### config.mk
export PLATFORM = asap7
export DESIGN_NAME = operand_keypad_flat
export DESIGN_NICKNAME = d
export VERILOG_FILES = /design/src/rtl/operand_keypad_pkg.sv /design/src/rtl/operand_keypad_if.sv /design/src/rtl/key_debounce.sv /design/src/rtl/operand_keypad.sv /design/src/flat_wrapper.sv
export SDC_FILE = /design/constraint.sdc
export NUM_CORES = 1
export LEC_CHECK = 0
export BUFFER_PORTS_ARGS = -buffer_cell BUFx2_ASAP7_75t_R
export CAP_MARGIN = 30
export CORE_UTILIZATION = 40
export CORNER = TC
export DETAILED_ROUTE_END_ITERATION = 12
export MAX_ROUTING_LAYER = M5
export PLACE_DENSITY = 0.67
export SYNTH_ARGS = -nofsm -noshare
export SYNTH_HDL_FRONTEND = slang
export SYNTH_SLANG_ARGS = --single-unit
### constraint.sdc
# times in ps, capacitances in fF
create_clock -name clk -period 365 [get_ports clk]
set_input_delay 36.5 -clock clk [delete_from_list [all_inputs] [get_ports clk]]
set_output_delay 36.5 -clock clk [all_outputs]
set_load 5 [all_outputs]
### src/rtl/operand_keypad_pkg.sv
// Shared types and button-mask constants for the operand keypad.
// Masks are written leftmost-bit-first to match swb[1:6].
package keypad_pkg;

    typedef enum logic [1:0] {
        IDLE,
        COLLECT,
        APPLY,
        DRAIN
    } kp_state_t;

    localparam int OP_W = 3;
    localparam int NBTN = 6;

    localparam logic [1:NBTN] BTN_A   = 6'b100000;
    localparam logic [1:NBTN] BTN_B   = 6'b010000;
    localparam logic [1:NBTN] BTN_OP  = 6'b001000;
    localparam logic [1:NBTN] SHOW_A  = 6'b000100;
    localparam logic [1:NBTN] SHOW_B  = 6'b000010;
    localparam logic [1:NBTN] SHOW_F  = 6'b000001;
    localparam logic [1:NBTN] SHOW_SW = 6'b000110;

    function automatic logic is_chord(input logic [1:NBTN] m);
        return m inside {BTN_A, BTN_B, BTN_OP,
                         SHOW_A, SHOW_B, SHOW_F, SHOW_SW};
    endfunction

endpackage

### src/rtl/operand_keypad_if.sv
// Switch/button inputs and decoded register outputs of the keypad.
// slave = keypad controller, master = board / test driver.
interface operand_keypad_if;
    import keypad_pkg::*;

    logic [1:32]     sw;
    logic [1:NBTN]   swb;
    logic [31:0]     a_reg;
    logic [31:0]     b_reg;
    logic [OP_W-1:0] alu_op;
    logic [1:NBTN]   show_mode;
    logic [1:NBTN]   load_pulse;
    logic            busy;

    modport master (
        output sw, swb,
        input  a_reg, b_reg, alu_op, show_mode, load_pulse, busy
    );

    modport slave (
        input  sw, swb,
        output a_reg, b_reg, alu_op, show_mode, load_pulse, busy
    );

endinterface

### src/rtl/key_debounce.sv
// One pushbutton: 2-FF synchronizer followed by a stability counter.
// level flips only after DEBOUNCE_CYCLES consecutive differing cycles.
module key_debounce #(
    parameter int DEBOUNCE_CYCLES = 1_000_000
) (
    input  logic clk,
    input  logic rst,
    input  logic raw,
    output logic level
);

    localparam int CW = $clog2(DEBOUNCE_CYCLES + 1);

    logic          s1;
    logic          s2;
    logic [CW-1:0] cnt;

    always_ff @(posedge clk) begin
        if (rst) begin
            s1    <= 1'b0;
            s2    <= 1'b0;
            cnt   <= '0;
            level <= 1'b0;
        end else begin
            s1 <= raw;
            s2 <= s1;
            if (s2 == level) begin
                cnt <= '0;
            end else if (cnt == CW'(DEBOUNCE_CYCLES - 1)) begin
                level <= s2;
                cnt   <= '0;
            end else begin
                cnt <= cnt + CW'(1);
            end
        end
    end

endmodule

### src/rtl/operand_keypad.sv
// Debounced, chord-aware loader for ALU operands, opcode and display mode.
// Optional hold timeout: define KEY_TIMEOUT_EN.
module operand_keypad
    import keypad_pkg::*;
#(
    parameter int DEBOUNCE_CYCLES = 1_000_000,
    parameter int HOLD_LIMIT      = 300_000_000
) (
    input logic              clk,
    input logic              rst,
    operand_keypad_if.slave  bus
);

    logic [1:NBTN]   acc;
    kp_state_t       state;
    logic [1:32]     snap;
    logic [1:NBTN]   mask;
    logic [31:0]     a_q;
    logic [31:0]     b_q;
    logic [OP_W-1:0] op_q;
    logic [1:NBTN]   show_q;
    logic [1:NBTN]   pulse_q;
    logic            busy_q;

`ifdef KEY_TIMEOUT_EN
    localparam int HW = $clog2(HOLD_LIMIT + 1);
    logic [HW-1:0] hold_cnt;
`endif

    for (genvar i = 1; i <= NBTN; i++) begin : g_btn
        key_debounce #(
            .DEBOUNCE_CYCLES(DEBOUNCE_CYCLES)
        ) u_db (
            .clk  (clk),
            .rst  (rst),
            .raw  (bus.swb[i]),
            .level(acc[i])
        );
    end

    always_ff @(posedge clk) begin
        if (rst) begin
            state   <= IDLE;
            snap    <= '0;
            mask    <= '0;
            a_q     <= '0;
            b_q     <= '0;
            op_q    <= '0;
            show_q  <= '0;
            pulse_q <= '0;
            busy_q  <= 1'b0;
`ifdef KEY_TIMEOUT_EN
            hold_cnt <= '0;
`endif
        end else begin
            pulse_q <= '0;
            unique case (state)
                IDLE: begin
`ifdef KEY_TIMEOUT_EN
                    hold_cnt <= '0;
`endif
                    if (|acc) begin
                        snap   <= bus.sw;
                        mask   <= acc;
                        state  <= COLLECT;
                        busy_q <= 1'b1;
                    end
                end
                COLLECT: begin
                    mask <= mask | acc;
`ifdef KEY_TIMEOUT_EN
                    hold_cnt <= hold_cnt + HW'(1);
                    if (acc == '0) begin
                        state <= APPLY;
                    end else if (hold_cnt == HW'(HOLD_LIMIT - 1)) begin
                        mask  <= '0;
                        state <= DRAIN;
                    end
`else
                    if (acc == '0) begin
                        state <= APPLY;
                    end
`endif
                end
                APPLY: begin
                    state   <= IDLE;
                    busy_q  <= 1'b0;
                    pulse_q <= is_chord(mask) ? mask : '0;
                    unique case (1'b1)
                        (mask == BTN_A): begin
                            a_q    <= snap;
                            show_q <= BTN_A;
                        end
                        (mask == BTN_B): begin
                            b_q    <= snap;
                            show_q <= BTN_B;
                        end
                        (mask == BTN_OP): begin
                            op_q   <= snap[2:4];
                            show_q <= BTN_OP;
                        end
                        (mask == SHOW_A),
                        (mask == SHOW_B),
                        (mask == SHOW_F): show_q <= mask;
                        (mask == SHOW_SW): show_q <= '0;
                        default: ;
                    endcase
                end
                DRAIN: begin
                    // Aborted chord: nothing is applied, just wait out the release.
                    if (acc == '0) begin
                        state  <= IDLE;
                        busy_q <= 1'b0;
                    end
                end
                default: state <= IDLE;
            endcase
        end
    end

    assign bus.a_reg      = a_q;
    assign bus.b_reg      = b_q;
    assign bus.alu_op     = op_q;
    assign bus.show_mode  = show_q;
    assign bus.load_pulse = pulse_q;
    assign bus.busy       = busy_q;

endmodule

### src/flat_wrapper.sv
// flat-port wrapper written by rule: the top's interface ports become plain ports
module operand_keypad_flat import keypad_pkg::*;
#(
    parameter int DEBOUNCE_CYCLES = 1_000_000,
    parameter int HOLD_LIMIT      = 300_000_000
)
  (clk, rst, bus_sw, bus_swb, bus_a_reg, bus_b_reg, bus_alu_op, bus_show_mode, bus_load_pulse, bus_busy);
  operand_keypad_if bus_i ();
  input logic clk;
  input logic rst;
  input wire logic [$bits(bus_i.sw)-1:0] bus_sw;
  input wire logic [$bits(bus_i.swb)-1:0] bus_swb;
  output wire logic [$bits(bus_i.a_reg)-1:0] bus_a_reg;
  output wire logic [$bits(bus_i.b_reg)-1:0] bus_b_reg;
  output wire logic [$bits(bus_i.alu_op)-1:0] bus_alu_op;
  output wire logic [$bits(bus_i.show_mode)-1:0] bus_show_mode;
  output wire logic [$bits(bus_i.load_pulse)-1:0] bus_load_pulse;
  output wire logic [$bits(bus_i.busy)-1:0] bus_busy;
  assign bus_i.sw = bus_sw;
  assign bus_i.swb = bus_swb;
  assign bus_a_reg = bus_i.a_reg;
  assign bus_b_reg = bus_i.b_reg;
  assign bus_alu_op = bus_i.alu_op;
  assign bus_show_mode = bus_i.show_mode;
  assign bus_load_pulse = bus_i.load_pulse;
  assign bus_busy = bus_i.busy;
  operand_keypad #(.DEBOUNCE_CYCLES(DEBOUNCE_CYCLES), .HOLD_LIMIT(HOLD_LIMIT)) u_core (.clk(clk), .rst(rst), .bus(bus_i));
endmodule
### asap7_excerpts/config.mk
# Excerpt of asap7/config.mk
# A value set with ?= is a default, which the design's own settings replace.
export DONT_USE_CELLS          = *x1p*_ASAP7* *xp*_ASAP7*
export DONT_USE_CELLS          += SDF* ICG*
export IO_PLACER_H             ?= M4
export IO_PLACER_V             ?= M5
export PLACE_DENSITY ?= 0.60
export MIN_ROUTING_LAYER       ?= M2
export MIN_CLK_ROUTING_LAYER   ?= M4
export MAX_ROUTING_LAYER       ?= M7
### asap7_excerpts/tech.lef
# Excerpt of asap7/lef/asap7_tech_1x_201209.lef
LAYER M2
  TYPE ROUTING ;
  DIRECTION HORIZONTAL ;
  WIDTH 0.018 ;
  PITCH 0.045 0.036 ;
END M2
LAYER M3
  TYPE ROUTING ;
  DIRECTION VERTICAL ;
  PITCH 0.036 ;
  WIDTH 0.018 ;
END M3
LAYER M4
  TYPE ROUTING ;
  DIRECTION HORIZONTAL ;
  PITCH 0.048 ;
  WIDTH 0.024 ;
END M4
LAYER M5
  TYPE ROUTING ;
  DIRECTION VERTICAL ;
  PITCH 0.048 ;
  WIDTH 0.024 ;
END M5
LAYER M6
  TYPE ROUTING ;
  DIRECTION HORIZONTAL ;
  PITCH 0.064 ;
  WIDTH 0.032 ;
END M6
LAYER M7
  TYPE ROUTING ;
  DIRECTION VERTICAL ;
  PITCH 0.064 ;
  WIDTH 0.032 ;
  TYPE ROUTING ;
  DIRECTION VERTICAL ;
END M7
# Excerpt of asap7/lef/asap7sc7p5t_28_R_1x_220121a.lef
SITE asap7sc7p5t
  CLASS CORE ;
  SIZE 0.054 BY 0.270 ;
END asap7sc7p5t
### asap7_excerpts/setRC.tcl
# Excerpt of asap7/setRC.tcl
# kohm/um and fF/um, for estimates until the routed wires are extracted.
set_layer_rc -layer M2 -resistance 4.62311E-02 -capacitance 1.84542E-01
set_layer_rc -layer M3 -resistance 3.63251E-02 -capacitance 1.53955E-01
set_layer_rc -layer M4 -resistance 2.03083E-02 -capacitance 1.89434E-01
set_layer_rc -layer M5 -resistance 1.93005E-02 -capacitance 1.71593E-01
set_layer_rc -layer M6 -resistance 1.18619E-02 -capacitance 1.76146E-01
set_layer_rc -layer M7 -resistance 1.25311E-02 -capacitance 1.47030E-01
set_wire_rc -signal -resistance 3.23151E-02 -capacitance 1.73323E-01
set_wire_rc -clock -resistance 5.13971E-02 -capacitance 1.44549E-01
### asap7_excerpts/cells.lib
/* An excerpt, not the whole library; the values are those that the flow read. It holds, for a
   selection of cell families, the type with the most total area after synthesis (run 1). Some cells
   of the worst setup path after layout (run 1) are included. Some of that path's arcs have their
   delay table, in full. Further tables are examples, with their first few index points only. All
   files have the units and conditions of the first. Everything else is left out. */
/* asap7/lib/NLDM/asap7sc7p5t_OA_RVT_TT_nldm_211120.lib.gz */
library (asap7sc7p5t_OA_RVT_TT_nldm_211120) {
  delay_model : table_lookup;
  capacitive_load_unit (1,ff);
  leakage_power_unit : "1pW";
  time_unit : "1ps";
  voltage_unit : "1V";
  nom_temperature : 25;
  nom_voltage : 0.7;
  operating_conditions (PVT_0P7V_25C) {
    process : 1;
    temperature : 25;
    voltage : 0.7;
  }
  cell (OA211x2_ASAP7_75t_R) {
    area : 0.11664;
    leakage_power () {
      value : 158.446;
    }
    pin (Y) {
      direction : output;
      function : "(A1 * B * C) + (A2 * B * C)";
    }
    pin (A1) {
      direction : input;
      capacitance : 0.488092;
      rise_capacitance : 0.483123;
      fall_capacitance : 0.488092;
    }
    pin (A2) {
      direction : input;
      capacitance : 0.516908;
      rise_capacitance : 0.516651;
      fall_capacitance : 0.516908;
    }
    pin (B) {
      direction : input;
      capacitance : 0.393812;
      rise_capacitance : 0.393812;
      fall_capacitance : 0.387549;
    }
    pin (C) {
      direction : input;
      capacitance : 0.404454;
      rise_capacitance : 0.404454;
      fall_capacitance : 0.395856;
    }
  }
}
/* asap7/lib/NLDM/asap7sc7p5t_SEQ_RVT_TT_nldm_220123.lib */
library (asap7sc7p5t_SEQ_RVT_TT_nldm_220123) {
  lu_table_template (delay_template_7x7) {
    variable_1 : input_net_transition;
    variable_2 : total_output_net_capacitance;
  }
  power_lut_template (passive_power_template_7x1) {
    variable_1 : input_transition_time;
  }
  cell (DFFHQNx1_ASAP7_75t_R) {
    area : 0.2916;
    leakage_power () {
      value : 229.737;
    }
    pin (QN) {
      direction : output;
      function : "IQN";
      timing () {
        related_pin : "CLK";
        timing_sense : non_unate;
        timing_type : rising_edge;
        cell_fall (delay_template_7x7) {
          index_1 ("5, 10, 20, 40, 80, 160, 320");
          index_2 ("0.72, 1.44, 2.88, 5.76, 11.52, 23.04, 46.08");
          values ( \
            "45.3965, 50.6291, 58.9449, 71.3712, 92.0028, 130.155, 205.035", \
            "47.1353, 52.3665, 60.6831, 73.1098, 93.7363, 131.906, 206.78", \
            "50.4067, 55.6394, 63.9543, 76.3841, 97.0178, 135.181, 210.049", \
            "56.0443, 61.2689, 69.5821, 82.014, 102.663, 140.816, 215.688", \
            "63.7522, 69.0054, 77.3232, 89.7627, 110.403, 148.556, 223.446", \
            "74.2208, 79.4393, 87.7537, 100.194, 120.85, 159.017, 233.905", \
            "88.24, 93.4425, 101.744, 114.199, 134.848, 173.039, 247.907" \
          );
        }
      }
    }
    pin (CLK) {
      direction : input;
      capacitance : 0.474736;
      rise_capacitance : 0.474467;
      fall_capacitance : 0.474736;
      internal_power () {
        when : "(!D * !QN)";
        fall_power (passive_power_template_7x1) {
          index_1 ("5, 10, 20");
          values ( \
            "0.573837, 0.570405, 0.564506" \
          );
        }
      }
    }
    pin (D) {
      direction : input;
      capacitance : 0.558822;
      rise_capacitance : 0.558822;
      fall_capacitance : 0.555706;
    }
    ff (IQN,IQNN) {
      clocked_on : "CLK";
      next_state : "!D";
    }
  }
}
/* asap7/lib/NLDM/asap7sc7p5t_SIMPLE_RVT_TT_nldm_211120.lib.gz */
library (asap7sc7p5t_SIMPLE_RVT_TT_nldm_211120) {
  lu_table_template (delay_template_7x7_x1) {
    variable_1 : input_net_transition;
    variable_2 : total_output_net_capacitance;
  }
  cell (AND3x1_ASAP7_75t_R) {
    area : 0.08748;
    leakage_power () {
      value : 100.76;
    }
    pin (Y) {
      direction : output;
      function : "(A * B * C)";
    }
    pin (A) {
      direction : input;
      capacitance : 0.589755;
      rise_capacitance : 0.589102;
      fall_capacitance : 0.589755;
    }
    pin (B) {
      direction : input;
      capacitance : 0.553015;
      rise_capacitance : 0.553015;
      fall_capacitance : 0.541101;
    }
    pin (C) {
      direction : input;
      capacitance : 0.55229;
      rise_capacitance : 0.55229;
      fall_capacitance : 0.539277;
    }
  }
  cell (NAND2x1_ASAP7_75t_R) {
    area : 0.08748;
    leakage_power () {
      value : 91.2355;
    }
    pin (Y) {
      direction : output;
      function : "(!A) + (!B)";
    }
    pin (A) {
      direction : input;
      capacitance : 0.990183;
      rise_capacitance : 0.990183;
      fall_capacitance : 0.953971;
    }
    pin (B) {
      direction : input;
      capacitance : 0.990331;
      rise_capacitance : 0.988843;
      fall_capacitance : 0.990331;
    }
  }
  cell (OR2x2_ASAP7_75t_R) {
    area : 0.08748;
    pin (Y) {
      direction : output;
      function : "(A) + (B)";
      timing () {
        related_pin : "B";
        timing_sense : positive_unate;
        timing_type : combinational;
        cell_fall (delay_template_7x7_x1) {
          index_1 ("5, 10, 20, 40, 80, 160, 320");
          index_2 ("1.44, 2.88, 5.76, 11.52, 23.04, 46.08, 92.16");
          values ( \
            "22.7402, 26.1801, 31.8515, 41.8772, 60.9155, 98.477, 173.418", \
            "24.0987, 27.5225, 33.2169, 43.2571, 62.3079, 99.8879, 174.817", \
            "27.3217, 30.7461, 36.4453, 46.491, 65.5452, 103.114, 178.033", \
            "33.2661, 36.7419, 42.4701, 52.54, 71.5134, 109.112, 184.046", \
            "41.655, 45.286, 51.1951, 61.4608, 80.6826, 118.15, 193.069", \
            "53.1033, 57.0376, 63.2255, 73.6393, 92.5639, 130.781, 205.428", \
            "68.0405, 72.4828, 79.3239, 90.0236, 109.318, 146.76, 221.716" \
          );
        }
      }
    }
    pin (A) {
      direction : input;
      capacitance : 0.506717;
      rise_capacitance : 0.495458;
      fall_capacitance : 0.506717;
    }
    pin (B) {
      direction : input;
      capacitance : 0.520764;
      rise_capacitance : 0.520764;
      fall_capacitance : 0.519559;
    }
  }
}
==> Word-level counts from Yosys, hierarchy flattened <==
Cells that the tools add are included.
W data, S select, Z words.
{ "classes": {"n_addsub": 6, "n_mux": 10, "eq_ne": 25, "bitwise": 9, "reduce_logical": 29} }
{ "op_table": {"columns": ["cell", "count"], "rows": [
  ["$add A20 B1 Y20 const B", 6],
  ["$eq A20 B20 Y1 const B", 6],
  ["$pmux W6 S5", 1],
  ["$reduce_and A2 Y1", 12],
  ["$reduce_or A3 Y1", 8],
  ["$eq A6 B3 Y1 const B", 2],
  ["$pmux W6 S2", 1],
  ["$not A1 Y1", 8],
  ["$pmux W2 S4", 1],
  ["$reduce_bool A7 Y1", 1],
  ["$eq A1 B1 Y1", 6],
  ["$eq A6 B1 Y1 const B", 1],
  ["$eq A6 B2 Y1 const B", 1],
  ["$eq A6 B4 Y1 const B", 1],
  ["$eq A6 B5 Y1 const B", 1],
  ["$eq A6 B6 Y1 const B", 1],
  ["$logic_not A6 Y1", 1],
  ["$mux W2", 3],
  ["$mux W6", 1],
  ["$ne A2 B1 Y1 const B", 3],
  ["$or A6 B6 Y6", 1],
  ["$reduce_and A3 Y1", 2],
  ["$reduce_or A6 Y1", 1],
  ["$reduce_bool A5 Y1", 1],
  ["other kinds (7)", 9]
]} }
{ "word_totals": {"out_inout_bits": 80, "elab_cells": 112, "regBits": 258, "inputBits": 40} }

==> Depth between registers and ports, before layout <==
Gate-level depths: netlist (run 1).
{ "depth": {"word_depth": 4, "ltp_mapped": 8, "depth_no_buf": 5} }

==> By module <==
Synthesis (run 1) repeated with hierarchy kept, for this count alone.
{ "unflattened": {"cells_unflattened": 1218, "hier_area_um2": 167.699} }
{ "by_module_without_submodules": {"columns": ["mod", "area_per_inst_um2", "seq_area_each_um2", "n_inst", "cells_per_inst"], "rows": [
  ["key_debounce (u_core.g_btn[1].u_db ...)", 16.009, 6.707, 5, 113],
  ["operand_keypad", 71.952, 34.992, 1, 536],
  ["key_debounce (u_core.g_btn[6].u_db)", 15.703, 6.707, 1, 117]
]} }

==> Worst setup path before layout (run 1) <==
No wires, ideal clock.
{ "synth_timing": {"path_type": "reg-to-reg", "start": "register u_core.g_btn[1].u_db.cnt[0]", "end": "register u_core.g_btn[1].u_db.cnt[16]", "required_ps": 350.1, "path_stages_with_launch": 8, "setup_slack_ps": 39.1, "arrival_time_ps": 311.0, "period_less_slack_ps": 325.9, "n_path_buf": 2, "path_cell_list": "DFFHQNx1 -> OR5x1 -> BUFx3 -> OR5x1 -> OR4x1 -> BUFx6f -> XOR2x2 -> AND2x4"} }
{ "synth_via": {"elab_chain_cells": 2, "word_cells_on_any_way": 3, "classes_between": "1 x add/sub; 1 x eq/ne; 1 x reduce/logical"} }
{ "synth_rtl": {"columns": ["item", "line_no", "source"], "rows": [
  ["start, declared", "key_debounce.sv:16", "logic [CW-1:0] cnt;"],
  ["start signal, assigned", "key_debounce.sv:33", "cnt <= cnt + CW'(1);"],
  ["parallel branches: the longest is 2 deep, another holds $add A20 B1 Y20", null, null]
]} }
Parallel ways; which one is timed is not known.
A chain may end at the register's enable or synchronous reset.

==> Worst setup path in the final report (run 1) <==
{ "layout_timing": {"start": "register u_core.g_btn[2].u_db.cnt[0]", "end": "register u_core.g_btn[2].u_db.cnt[6]"} }
{ "layout_via": {"elab_chain_cells": 2, "word_cells_on_any_way": 3, "classes_between": "1 x add/sub; 1 x eq/ne; 1 x reduce/logical"} }
{ "layout_rtl": {"columns": ["item", "line_no"], "rows": [
  ["start, declared", "key_debounce.sv:16"],
  ["start signal, assigned", "key_debounce.sv:33"],
  ["parallel branches: the longest is 2 deep, another holds $add A20 B1 Y20", null]
]} }
Parallel ways; which one is timed is not known.

==> Use of the excerpt's cells after synthesis (run 1) <==
{ "synth_cell_usage": {"columns": ["lib_cell", "count", "area_um2"], "rows": [
  ["DFFHQNx1", 258, 75.233],
  ["OA211x2", 113, 13.180],
  ["NAND2x1", 113, 9.885],
  ["AND3x1", 87, 7.611],
  ["OR2x2", 29, 2.537],
  ["types not in the excerpt (23)", 546, 46.087],
  ["all cells", 1146, 154.533]
]} }

==> Slew, load and delay along the final worst setup path (run 1) <==
Extracted parasitics: loads include the wires, and delays are computed at the effective capacitance, not at the whole load.
{ "layout_path_start": {"path_type": "reg-to-reg", "launch_clk_at_ps": 100.3} }
{ "layout_arcs": {"columns": ["lib_cell", "arc", "edges", "input_wire_delay_ps", "input_slew_ps", "load_fF", "cell_delay_ps"], "rows": [
  ["DFFHQNx1", "CLK->QN", "rise->fall", 0.0, 15.4, 4.06, 67.4],
  ["OR5x1", "A->Y", "fall->fall", 0.2, 44.0, 2.84, 57.3],
  ["OR2x2", "B->Y", "fall->fall", 0.2, 32.0, 5.18, 38.7],
  ["OR5x1", "E->Y", "fall->fall", 0.3, 24.9, 2.36, 58.3],
  ["AND3x1", "B->Y", "fall->fall", 0.2, 28.7, 13.96, 64.7],
  ["AND2x2", "A->Y", "fall->fall", 1.6, 103.8, 0.71, 44.4]
]} }
{ "layout_path_end": {"arrival_time_ps": 433.7, "required_ps": 459.5, "setup_slack_ps": 25.9} }

==> metrics, run 1 <==
fin. max-slew vios 0; max reg flops 120; Slowest cell on crit path DFFHQNx1; ant diodes 0; final wirelength 2810 um; WP data arrival 434 ps; largest net degree at the start of global routing 85; RSZ-0062 raised after global routing false; clock-pin transition on the worst setup and hold timing paths 16 ps; M2 GRT Util 17.6%; Startpoint Class flop; H-tree depth 1; vias in the first global route 9742; Leakage 182 nW; Nets 1417; VDD IR max 0.00312 V; most used cell, CP OR5x1; Pwr Total 1.58 mW; register bit total from synthesis 258; post-CTS sizing 0; Avg Vias per Cell 6.88; Initial Utilization 40.6%; CTS max path bufs 3; ys async rst share 0%; area of the core 381 sq um; critical path fanouts, max 20; GRT overflow 0; status completed; fmax 2950 MHz; GRT Overall Usage 9.26%; First DRT Iteration DRCs 224; endpoints failing setup 0; CP peak stage delay 67 ps; Final ANT Viol Nets 0; layout cell share with drive strength beyond 1 38.4%; die area 469 sq um; M3 Track Usage GR 13.8%; Avg Cell Area, Syn 0.135 sq um; mapped cell area 155 sq um; total CTS buffers 30; Die Width 21.7 um; Synthesis Warnings 1; most common cell in the synthesized netlist DFFHQNx1; Fin. Hold Viols 0; crit path cell chain OR5x1 -> OR2x2 -> OR5x1 -> AND3x1 -> AND2x2; Synth Flop Type DFFHQNx1; Pre-antenna DRT Iters 4; post-route minimum period 339 ps; placer congestion estimate 0.590; Yosys top cell area share 48.7%; Fillers 1829; setup TNS 0 ps; Rel. slew slack 57.3%; routed via count 10600; Post-Syn Instances 1146; DR WL/cell 1.82 um; crit end category flop; residual DRC count 0; Worst Tran Pin Value 137 ps; max_cap viols 0; M4 usage 1.87%; post-DP HPWL 1870 um; Row Count 72; root buffer cell BUFx4; Port Buffers 119; first-pass GRT wire length 4540 um; GR peak layer M2; final worst-path cycle share 92.9%; Syn Nets 1186; Die H 21.7 um; I/O pin total 120; Fin Clk Skew 9.96 ps; CTS tree built; worst-skew pair later-pin latency 103 ps; register area share after synthesis 48.7%; Crit Path Category flop to flop; hold crit path type input port to flop; top post-synthesis cells by area DFFHQNx1, OA211x2, NAND2x1; area grow syn2layout 17.7%; Req. time, crit path 460 ps; synth cell count leaders DFFHQNx1, INVx1, NAND2x1, OA211x2, AND3x1; post-synth cell types 28; Sink Count 258; Cell Pwr Density 8690 nW/um^2; Yosys top cell by area DFFHQNx1; Largest Register u_core.g_btn.u_db.cnt
[layout make-up]
| type | count | area, sq um | share of cell area, % |
|---|---|---|---|
| clock inverter | 3 | 0.219 | 0.120 |
| clock buffer | 52 | 7.87 | 4.33 |
| inverter | 146 | 6.40 | 3.52 |
| tap | 144 | 4.20 | 2.31 |
| multi-input combinational | 676 | 68.0 | 37.4 |
| timing repair buffer | 265 | 20.0 | 11.0 |
| sequential | 258 | 75.2 | 41.4 |
[cells by family (layout without fill, tap and decap cells)]
| logic type | Yosys count | after routing | synth area share, % |
|---|---|---|---|
| flops | 258 | 258 | 48.7 |
| buf+inv | 212 | 466 | 7.32 |
| xor+xnor | 30 | 30 | 3.11 |
| compound gates | 216 | 216 | 15.1 |
| simple gates | 430 | 430 | 25.8 |
[worst paths after layout]
kind                                             startpoint                     endpoint  slack, ps  cells past startpoint
worst max-delay path            u_core.g_btn[2].u_db.cnt[0]  u_core.g_btn[2].u_db.cnt[6]         26                      5
worst min-delay path                             bus_swb[5]      u_core.g_btn[1].u_db.s1          8                      5
worst max register to register  u_core.g_btn[2].u_db.cnt[0]  u_core.g_btn[2].u_db.cnt[6]         26                      5
worst min register to register      u_core.g_btn[4].u_db.s1      u_core.g_btn[4].u_db.s2         45                      1
[per-stage QoR]
step | std cells | worst slack [ps] | utilization, % | hold WS, ps | cell area [sq um]
floorplan | 1146 | 39.1 | - | 42.5 | 155
global placement | 1366 | 33.8 | 43.3 | 49.1 | 165
detailed placement | 1366 | 31.6 | 43.3 | 49.0 | 165
global route | 1544 | 14.2 | 47.7 | 1.08 | 182
finish | 1544 | 25.9 | 47.7 | 7.76 | 182
CTS | 1537 | 26.0 | 47.6 | 0.0440 | 181
[per-layer routing]
layer	vias up	routed length, um
M5	0	92
M7	-	0
M1	4357	-
M2	5669	1180
M6	0	0
M4	86	263
M3	511	1270
[cells in the final DEF, fill, tap and decap left out, types with 17 or more instances in the layout]
cell / n
AND3x1: 87
AO21x1: 68
OR3x1: 56
BUFx2: 249
BUFx3: 17
DFFHQNx1: 258
XOR2x2: 17
OAI21x1: 23
AND2x2: 40
INVx1: 145
NOR2x1: 26
OR5x1: 19
NAND2x1: 113
OA211x2: 113
OR2x2: 29
BUFx8: 28
OR4x1: 25
[worst max-delay path, delay by kind of cell, from the launching register on]
family           cells  cell delay [ps]
flip-flops           1               67
AND/OR/NAND/NOR      5              263
[power by group]
part           internal [mW]  switching [mW]
logic                 0.0233          0.0177
clock network          0.402           0.295
registers              0.841         0.00194
total                   1.27           0.314
[repair_timing]
action,in CTS,in global routing
setup buffers,0,0
hold buffers,116,7
hold endpoints to repair,48,7
Note: power is estimated with default switching activity, not from simulation.
==> run 2, diff against run 1 <==
--- a/config.mk
+++ b/config.mk
@@ -7,11 +7,11 @@
 export LEC_CHECK = 0
 export BUFFER_PORTS_ARGS = -buffer_cell BUFx2_ASAP7_75t_R
 export CAP_MARGIN = 30
-export CORE_UTILIZATION = 40
+export CORE_UTILIZATION = 39
 export CORNER = TC
 export DETAILED_ROUTE_END_ITERATION = 12
 export MAX_ROUTING_LAYER = M5
-export PLACE_DENSITY = 0.67
+export PLACE_DENSITY = 0.65
 export SYNTH_ARGS = -nofsm -noshare
 export SYNTH_HDL_FRONTEND = slang
 export SYNTH_SLANG_ARGS = --single-unit
==> run 2 against run 1 <==
Net effect:
- non-clock buffer count fell by 1
- cell area down 0.29%
- sequential power about the same
- global-route usage is 0.10 points lower
- combinational power about the same
==> metrics, run 2 (synthesis results as in run 1) <==
die area 480 sq um (was 469 sq um); Rel. slew slack 58.3% (was 57.3%); critical path fanouts, max 12 (was 20); GRT overflow 0 (unchanged); fmax 2940 MHz (was 2950 MHz); Worst Tran Pin Value 133 ps (was 137 ps); CTS tree built (unchanged); worst slack at placement 27.6 ps (was 31.6 ps); final worst-path cycle share 93.2% (was 92.9%); WP data arrival 433 ps (was 434 ps); Crit Path Category flop to flop (unchanged); hold crit path type input port to flop (unchanged); I/O pin total 120 (unchanged); commonest non-fill, non-tap cells in the layout DFFHQNx1, BUFx2, INVx1 (unchanged); Pwr Total 1.56 mW (was 1.58 mW); Die Width 21.9 um (was 21.7 um); residual DRC count 0 (unchanged); Setup Buffers After CTS 0 (unchanged); clock-pin transition on the worst setup and hold timing paths 17 ps (was 16 ps); most common cell after layout, fill and taps aside DFFHQNx1 (unchanged); area grow syn2layout 17.4% (was 17.7%); Startpoint Class flop (unchanged); Cell Pwr Density 8590 nW/um^2 (was 8690 nW/um^2); H-tree depth 1 (unchanged); endpoints failing setup 0 (unchanged); max_cap viols 0 (unchanged); Crit path max-delay family simple AND/OR/NAND/NOR gates (unchanged); max reg flops 120 (unchanged); CP Buf/Inv Count 1 (was 0); root buffer cell BUFx4 (unchanged); Largest Register u_core.g_btn.u_db.cnt (unchanged); Port Buffers 119 (unchanged); setup ws final 24.7 ps (was 25.9 ps); area of the core 392 sq um (was 381 sq um); fin. max-slew vios 0 (unchanged); M4 wire len 216 um (was 263 um); Nets 1416 (was 1417); Pre-antenna DRT Iters 4 (unchanged); largest net degree at the start of global routing 119 (was 85); routed via count 10600 (about the same); crit end category flop (unchanged); GRT Overall Usage 9.16% (was 9.26%); Row Count 73 (was 72); total CTS buffers 30 (unchanged); status completed (unchanged); setup TNS 0 ps (unchanged); M2 wire length 1210 um (was 1180 um); WL M3 1340 um (was 1270 um); crit path cell chain OR5x1 -> OR5x1 -> NOR3x1 -> NOR3x1 -> BUFx6f -> AND2x2 (was OR5x1 -> OR2x2 -> OR5x1 -> AND3x1 -> AND2x2); Slowest cell on crit path OR5x1 (was DFFHQNx1); vias in the first global route 9904 (was 9742); worst-skew pair later-pin latency 104 ps (was 103 ps); Fin. Hold Viols 0 (unchanged); post-DP HPWL 1840 um (was 1870 um); CTS max path bufs 3 (unchanged); ant diodes 0 (unchanged); placer congestion estimate 0.585 (was 0.590); Initial Utilization 39.5% (was 40.6%); post-route minimum period 340 ps (was 339 ps); VDD IR max 0.00310 V (was 0.00312 V); RSZ-0062 raised after global routing false (unchanged); Leakage 180 nW (was 182 nW); CP peak stage delay 69 ps (was 67 ps); DR WL/cell 1.84 um (was 1.82 um); layout cell share with drive strength beyond 1 38.3% (was 38.4%); Sink Count 258 (unchanged); Req. time, crit path 458 ps (was 460 ps); First DRT Iteration DRCs 199 (was 224); Avg Vias per Cell 6.85 (was 6.88); post-CTS sizing 0 (unchanged); Fin Clk Skew 8.91 ps (was 9.96 ps); final wirelength 2850 um (was 2810 um); Die H 21.9 um (was 21.7 um); Final ANT Viol Nets 0 (unchanged); first-pass GRT wire length 4630 um (was 4540 um)
[run 2: changes by cell type in the layout (fill, tap and decap cells not counted)]
cell and delta:
BUFx2 +3, BUFx6f -4, BUFx4f +2, BUFx10 -2, INVx3 -3, BUFx3 +2
[run 2: tightest hold or removal path, delay by kind of cell]
family                 cells  cell delay, ps
buffers and inverters      4              67
and+or+nand+nor            1              22
[run 2: worst paths after layout]
| path | startpoint | depth (start not counted) | endpoint | slack (ps) |
|---|---|---|---|---|
| worst max-delay path | u_core.g_btn[3].u_db.cnt[1] | 6 | u_core.g_btn[3].u_db.cnt[14] | 25 |
| worst min-delay path | rst | 5 | u_core.g_btn[4].u_db.cnt[5] | 14 |
| worst max register to register | u_core.g_btn[3].u_db.cnt[1] | 6 | u_core.g_btn[3].u_db.cnt[14] | 25 |
| worst min register to register | u_core.g_btn[1].u_db.s1 | 1 | u_core.g_btn[1].u_db.s2 | 46 |
[run 2: layout make-up]
| type | count | area [sq um] |
|---|---|---|
| multi-input cells | 676 | 68.0 |
| fillers | 1868 | 210 |
| inverters | 146 | 6.40 |
| well taps | 146 | 4.26 |
| flip-flops and latches | 258 | 75.2 |
| clock buffers | 54 | 7.71 |
| repair buffers | 264 | 19.8 |
[run 2: where the power goes]
group          leakage [nW]  switching [mW]  internal, mW
logic                   114          0.0178        0.0232
clock network          10.0           0.291         0.383
registers              56.5         0.00175         0.841
[run 2: repair_timing]
| action | CTS | global route |
|---|---|---|
| hold buffers | 119 | 4 |
| endpoints found under the setup margin | 0 | 0 |
| hold endpoints to repair | 44 | 4 |
[run 2: stage by stage]
| step | util [%] | cell area, sq um | hold slack, ps | cells |
|---|---|---|---|---|
| 2_1_floorplan | - | 155 | 42.5 | 1146 |
| 3_3_place_gp | 42.1 | 165 | 49.2 | 1367 |
| 3_5_place_dp | 42.1 | 165 | 49.1 | 1367 |
| 4_1_cts | 46.2 | 181 | 0.0295 | 1540 |
| 5_1_grt | 46.3 | 181 | 9.30 | 1544 |
| 6_report | 46.3 | 181 | 13.6 | 1544 |
[run 2: per-layer routing]
layer / share of wire (%) / global-route usage (%) / vias up
M1: - / - / 4354
M2: 43 / 17.5 / 5673
M3: 47 / 13.8 / 456
M4: 7.6 / 1.57 / 88
M5: 2.9 / 1.49 / 0
M6: 0 / - / 0
M7: 0 / - / -
==> run 3, diff against run 2 <==
--- a/config.mk
+++ b/config.mk
@@ -5,6 +5,7 @@
 export SDC_FILE = /design/constraint.sdc
 export NUM_CORES = 1
 export LEC_CHECK = 0
+export ABC_AREA = 1
 export BUFFER_PORTS_ARGS = -buffer_cell BUFx2_ASAP7_75t_R
 export CAP_MARGIN = 30
 export CORE_UTILIZATION = 39
@@ -12,6 +13,7 @@
 export DETAILED_ROUTE_END_ITERATION = 12
 export MAX_ROUTING_LAYER = M5
 export PLACE_DENSITY = 0.65
+export SLEW_MARGIN = 20
 export SYNTH_ARGS = -nofsm -noshare
 export SYNTH_HDL_FRONTEND = slang
 export SYNTH_SLANG_ARGS = --single-unit
==> run 3 against run 2 <==
Net effect:
- fmax up 10%
- via count up 4.0%
- clock skew down 0.95 ps
==> metrics, run 3 <==
status completed (unchanged); most used cell, CP NOR2x2; R2R depth 6 (unchanged); critical path fanouts, max 15 (was 12); post-route minimum period 308 ps (was 340 ps); top post-synthesis cells by area DFFHQNx1, AOI21x1, NOR2x1 (was DFFHQNx1, OA211x2, NAND2x1); Post-Syn Instances 1402 (was 1146); clock power share 40.3% (was 43.2%); commonest non-fill, non-tap cells in the layout DFFHQNx1, INVx1, BUFx2 (was DFFHQNx1, BUFx2, INVx1); fin. max-slew vios 0 (unchanged); M2 wire length 1290 um (was 1210 um); XOR/XNOR Fraction of Synth Area 2.50% (was 3.11%); vias in the first global route 10700 (was 9904); Synthesis Warnings 1 (unchanged); Hold-fix buffers, CTS 79 (was 119); residual DRC count 0 (unchanged); Adder-Cell Fraction of Synth Area 0% (unchanged); Sw Ratio 20.9% (was 19.9%); Crit Path Category flop to flop (unchanged); post-DP HPWL 2160 um (was 1840 um); VDD IR max 0.00486 V (was 0.00310 V); layout cell share with drive strength beyond 1 26.8% (was 38.3%); First DRT Iteration DRCs 166 (was 199); Final ANT Viol Nets 0 (unchanged); Largest Register u_core.g_btn.u_db.cnt (unchanged); register bit total from synthesis 258 (unchanged); WL M3 1370 um (was 1340 um); Hold Path Stages 4 (was 5); GRT Overall Usage 8.41% (was 9.16%); Design Area, Final 202 sq um (was 181 sq um); largest net degree at the start of global routing 66 (was 119); setup TNS 0 ps (unchanged); Gate power share 3.6% (was 2.6%); hold crit path type input port to flop (unchanged); placed cell area 191 sq um (was 165 sq um); Worst Tran Pin Value 184 ps (was 133 ps); final wirelength 2900 um (was 2850 um); total CTS buffers 16 (was 30); CP Buf/Inv Count 1 (unchanged); Slowest cell on crit path OAI21x1 (was OR5x1); ys async rst share 0% (unchanged); H-tree depth 1 (unchanged); Die H 23.5 um (was 21.9 um); RR Startpoint u_core.g_btn[2].u_db.cnt[0] (was u_core.g_btn[3].u_db.cnt[1]); DR WL/cell 1.66 um (was 1.84 um); I/O pin total 120 (unchanged); synth cell count leaders DFFHQNx1, INVx1, NOR2x1 (was DFFHQNx1, INVx1, NAND2x1, OA211x2, AND3x1); Cell Pwr Density 7440 nW/um^2 (was 8590 nW/um^2); most common cell after layout, fill and taps aside DFFHQNx1 (unchanged); Req. time, crit path 437 ps (was 458 ps); WP data arrival 381 ps (was 433 ps); Rel. slew slack 42.6% (was 58.3%); mapped cell area 180 sq um (was 155 sq um); endpoints failing setup 0 (unchanged); Port Buffers 119 (unchanged); Crit path max-delay family simple AND/OR/NAND/NOR gates (unchanged); crit end category flop (unchanged); Fin. Hold Viols 0 (unchanged); Avg Cell Area, Syn 0.128 sq um (was 0.135 sq um); Die Width 23.5 um (was 21.9 um); sequential fraction of design power 56.1% (was 54.1%); area of the multi-input gates 89.9 sq um (was 68.0 sq um); most common cell in the synthesized netlist DFFHQNx1 (unchanged); Avg Vias per Cell 6.27 (was 6.85); first-pass GRT wire length 4930 um (was 4630 um); routed via count 11000 (was 10600); Startpoint Class flop (unchanged); Reg2Reg Setup Slack 57 ps (was 25 ps); ant diodes 0 (unchanged); hold_sp bus_swb[4] (was rst); top sig layer M5 (unchanged); Setup Buffers After CTS 0 (unchanged); worst-skew pair later-pin latency 86 ps (was 104 ps); die area 550 sq um (was 480 sq um); Leakage 185 nW (was 180 nW); Yosys top cell area share 41.9% (was 48.7%); RSZ-0062 raised after global routing false (unchanged); area grow syn2layout 12.7% (was 17.4%); GRT overflow 0 (unchanged); register area share after synthesis 41.9% (was 48.7%); Row Count 79 (was 73); Nets 1628 (was 1416); Sink Count 258 (unchanged); R2R Path End u_core.g_btn[2].u_db.cnt[13] (was u_core.g_btn[3].u_db.cnt[14]); CTS max path bufs 3 (unchanged); crit path cell chain NOR2x2 -> NAND3x1 -> NOR2x2 -> INVx1 -> OAI21x1 -> NOR3x1 (was OR5x1 -> OR5x1 -> NOR3x1 -> NOR3x1 -> BUFx6f -> AND2x2); Syn Nets 1442 (was 1186); combinational family with the most area after synthesis simple AND/OR/NAND/NOR gates (unchanged); post-synthesis compound-gate area fraction 19.8% (was 15.1%); clock-pin transition on the worst setup and hold timing paths 17 ps (about the same); post-synth cell types 30 (was 28); CTS tree built (unchanged); Sw Pwr 314 uW (was 310 uW); Crit path depth 6 (unchanged); Yosys top cell by area DFFHQNx1 (unchanged); fmax 3240 MHz (was 2940 MHz); max_cap viols 0 (unchanged); post-CTS sizing 0 (unchanged); internal power 1.19 mW (was 1.25 mW); Pre-antenna DRT Iters 4 (unchanged); Fillers 2202 (was 1868); root buffer cell BUFx8 (was BUFx4); area of the core 456 sq um (was 392 sq um); FF+latch area 75.2 sq um (unchanged); Fin Clk Skew 7.96 ps (was 8.91 ps); Synth Flop Type DFFHQNx1 (unchanged); Initial Utilization 39.4% (was 39.5%); placer congestion estimate 0.566 (was 0.585); Simple-Gate Fraction of Synth Area 27.7% (was 25.8%); final worst-path cycle share 84.4% (was 93.2%); CP peak stage delay 85 ps (was 69 ps); Hold Path Sink u_core.g_btn[2].u_db.s1 (was u_core.g_btn[4].u_db.cnt[5]); M4 wire len 136 um (was 216 um); max reg flops 120 (unchanged)
run 3: power by group through the flow:
stage | Combinational [mW] | Sequential, mW | Clock (mW)
floorplan | 0.0297 | 0.870 | 0
global placement | 0.0402 | 0.871 | 0
detailed placement | 0.0403 | 0.871 | 0
CTS | 0.0546 | 0.844 | 0.620
global route | 0.0572 | 0.841 | 0.646
finish | 0.0540 | 0.844 | 0.607
run 3: worst max-delay path by stage:
stage	slack, ps	to	startpoint
6_report	57	u_core.g_btn[2].u_db.cnt[13]	u_core.g_btn[2].u_db.cnt[0]
5_1_grt	46	u_core.g_btn[2].u_db.cnt[13]	u_core.g_btn[2].u_db.cnt[0]
4_1_cts	58	u_core.g_btn[2].u_db.cnt[13]	u_core.g_btn[2].u_db.cnt[0]
3_5_place_dp	63	u_core.g_btn[2].u_db.cnt[13]	u_core.g_btn[2].u_db.cnt[0]
3_3_place_gp	68	u_core.g_btn[2].u_db.cnt[13]	u_core.g_btn[2].u_db.cnt[0]
2_1_floorplan	83	u_core.g_btn[4].u_db.cnt[11]	u_core.g_btn[4].u_db.cnt[0]
run 3: metal layers:
metal	GRT usage, %	vias to the layer above
M1	-	4762
M2	15.9	5854
M3	12.8	286
M4	1.21	90
M5	1.57	0
M6	-	0
M7	-	-
run 3: metrics by stage:
stage | hold WS [ps] | setup slack [ps] | utilization (%) | total power, mW | std cells
after CTS | 2.49 | 57.7 | 44.4 | 1.52 | 1752
final | 6.23 | 56.8 | 44.4 | 1.50 | 1752
after detailed placement | 49.5 | 63.4 | 41.8 | 0.911 | 1649
after global routing | 2.06 | 45.6 | 44.4 | 1.54 | 1752
after floorplan | 43.4 | 82.8 | - | 0.900 | 1402
after global placement | 49.0 | 67.7 | 41.8 | 0.911 | 1649
run 3: worst reg2reg max path: cells and delay by family (launching register included):
kind            cells  stage delay (ps)
compound gates      1               85
buf+inv             1               19
flops               1               64
simple gates        4              129
run 3: layout make-up:
cell class,count,area share (%)
Tap cell,158,2.28
Timing Repair Buffer,211,7.86
Inverter,247,5.38
Clock buffer,23,2.83
Clock inverter,1,0.0360
Sequential cell,258,37.2
Multi-Input combinational cell,854,44.4
run 3: logic make-up (layout without fill, tap and decap cells):
group,Yosys count,count (layout)
simple gates,507,507
compound gates,319,319
buf+inv,290,482
flops,258,258
xor+xnor,28,28
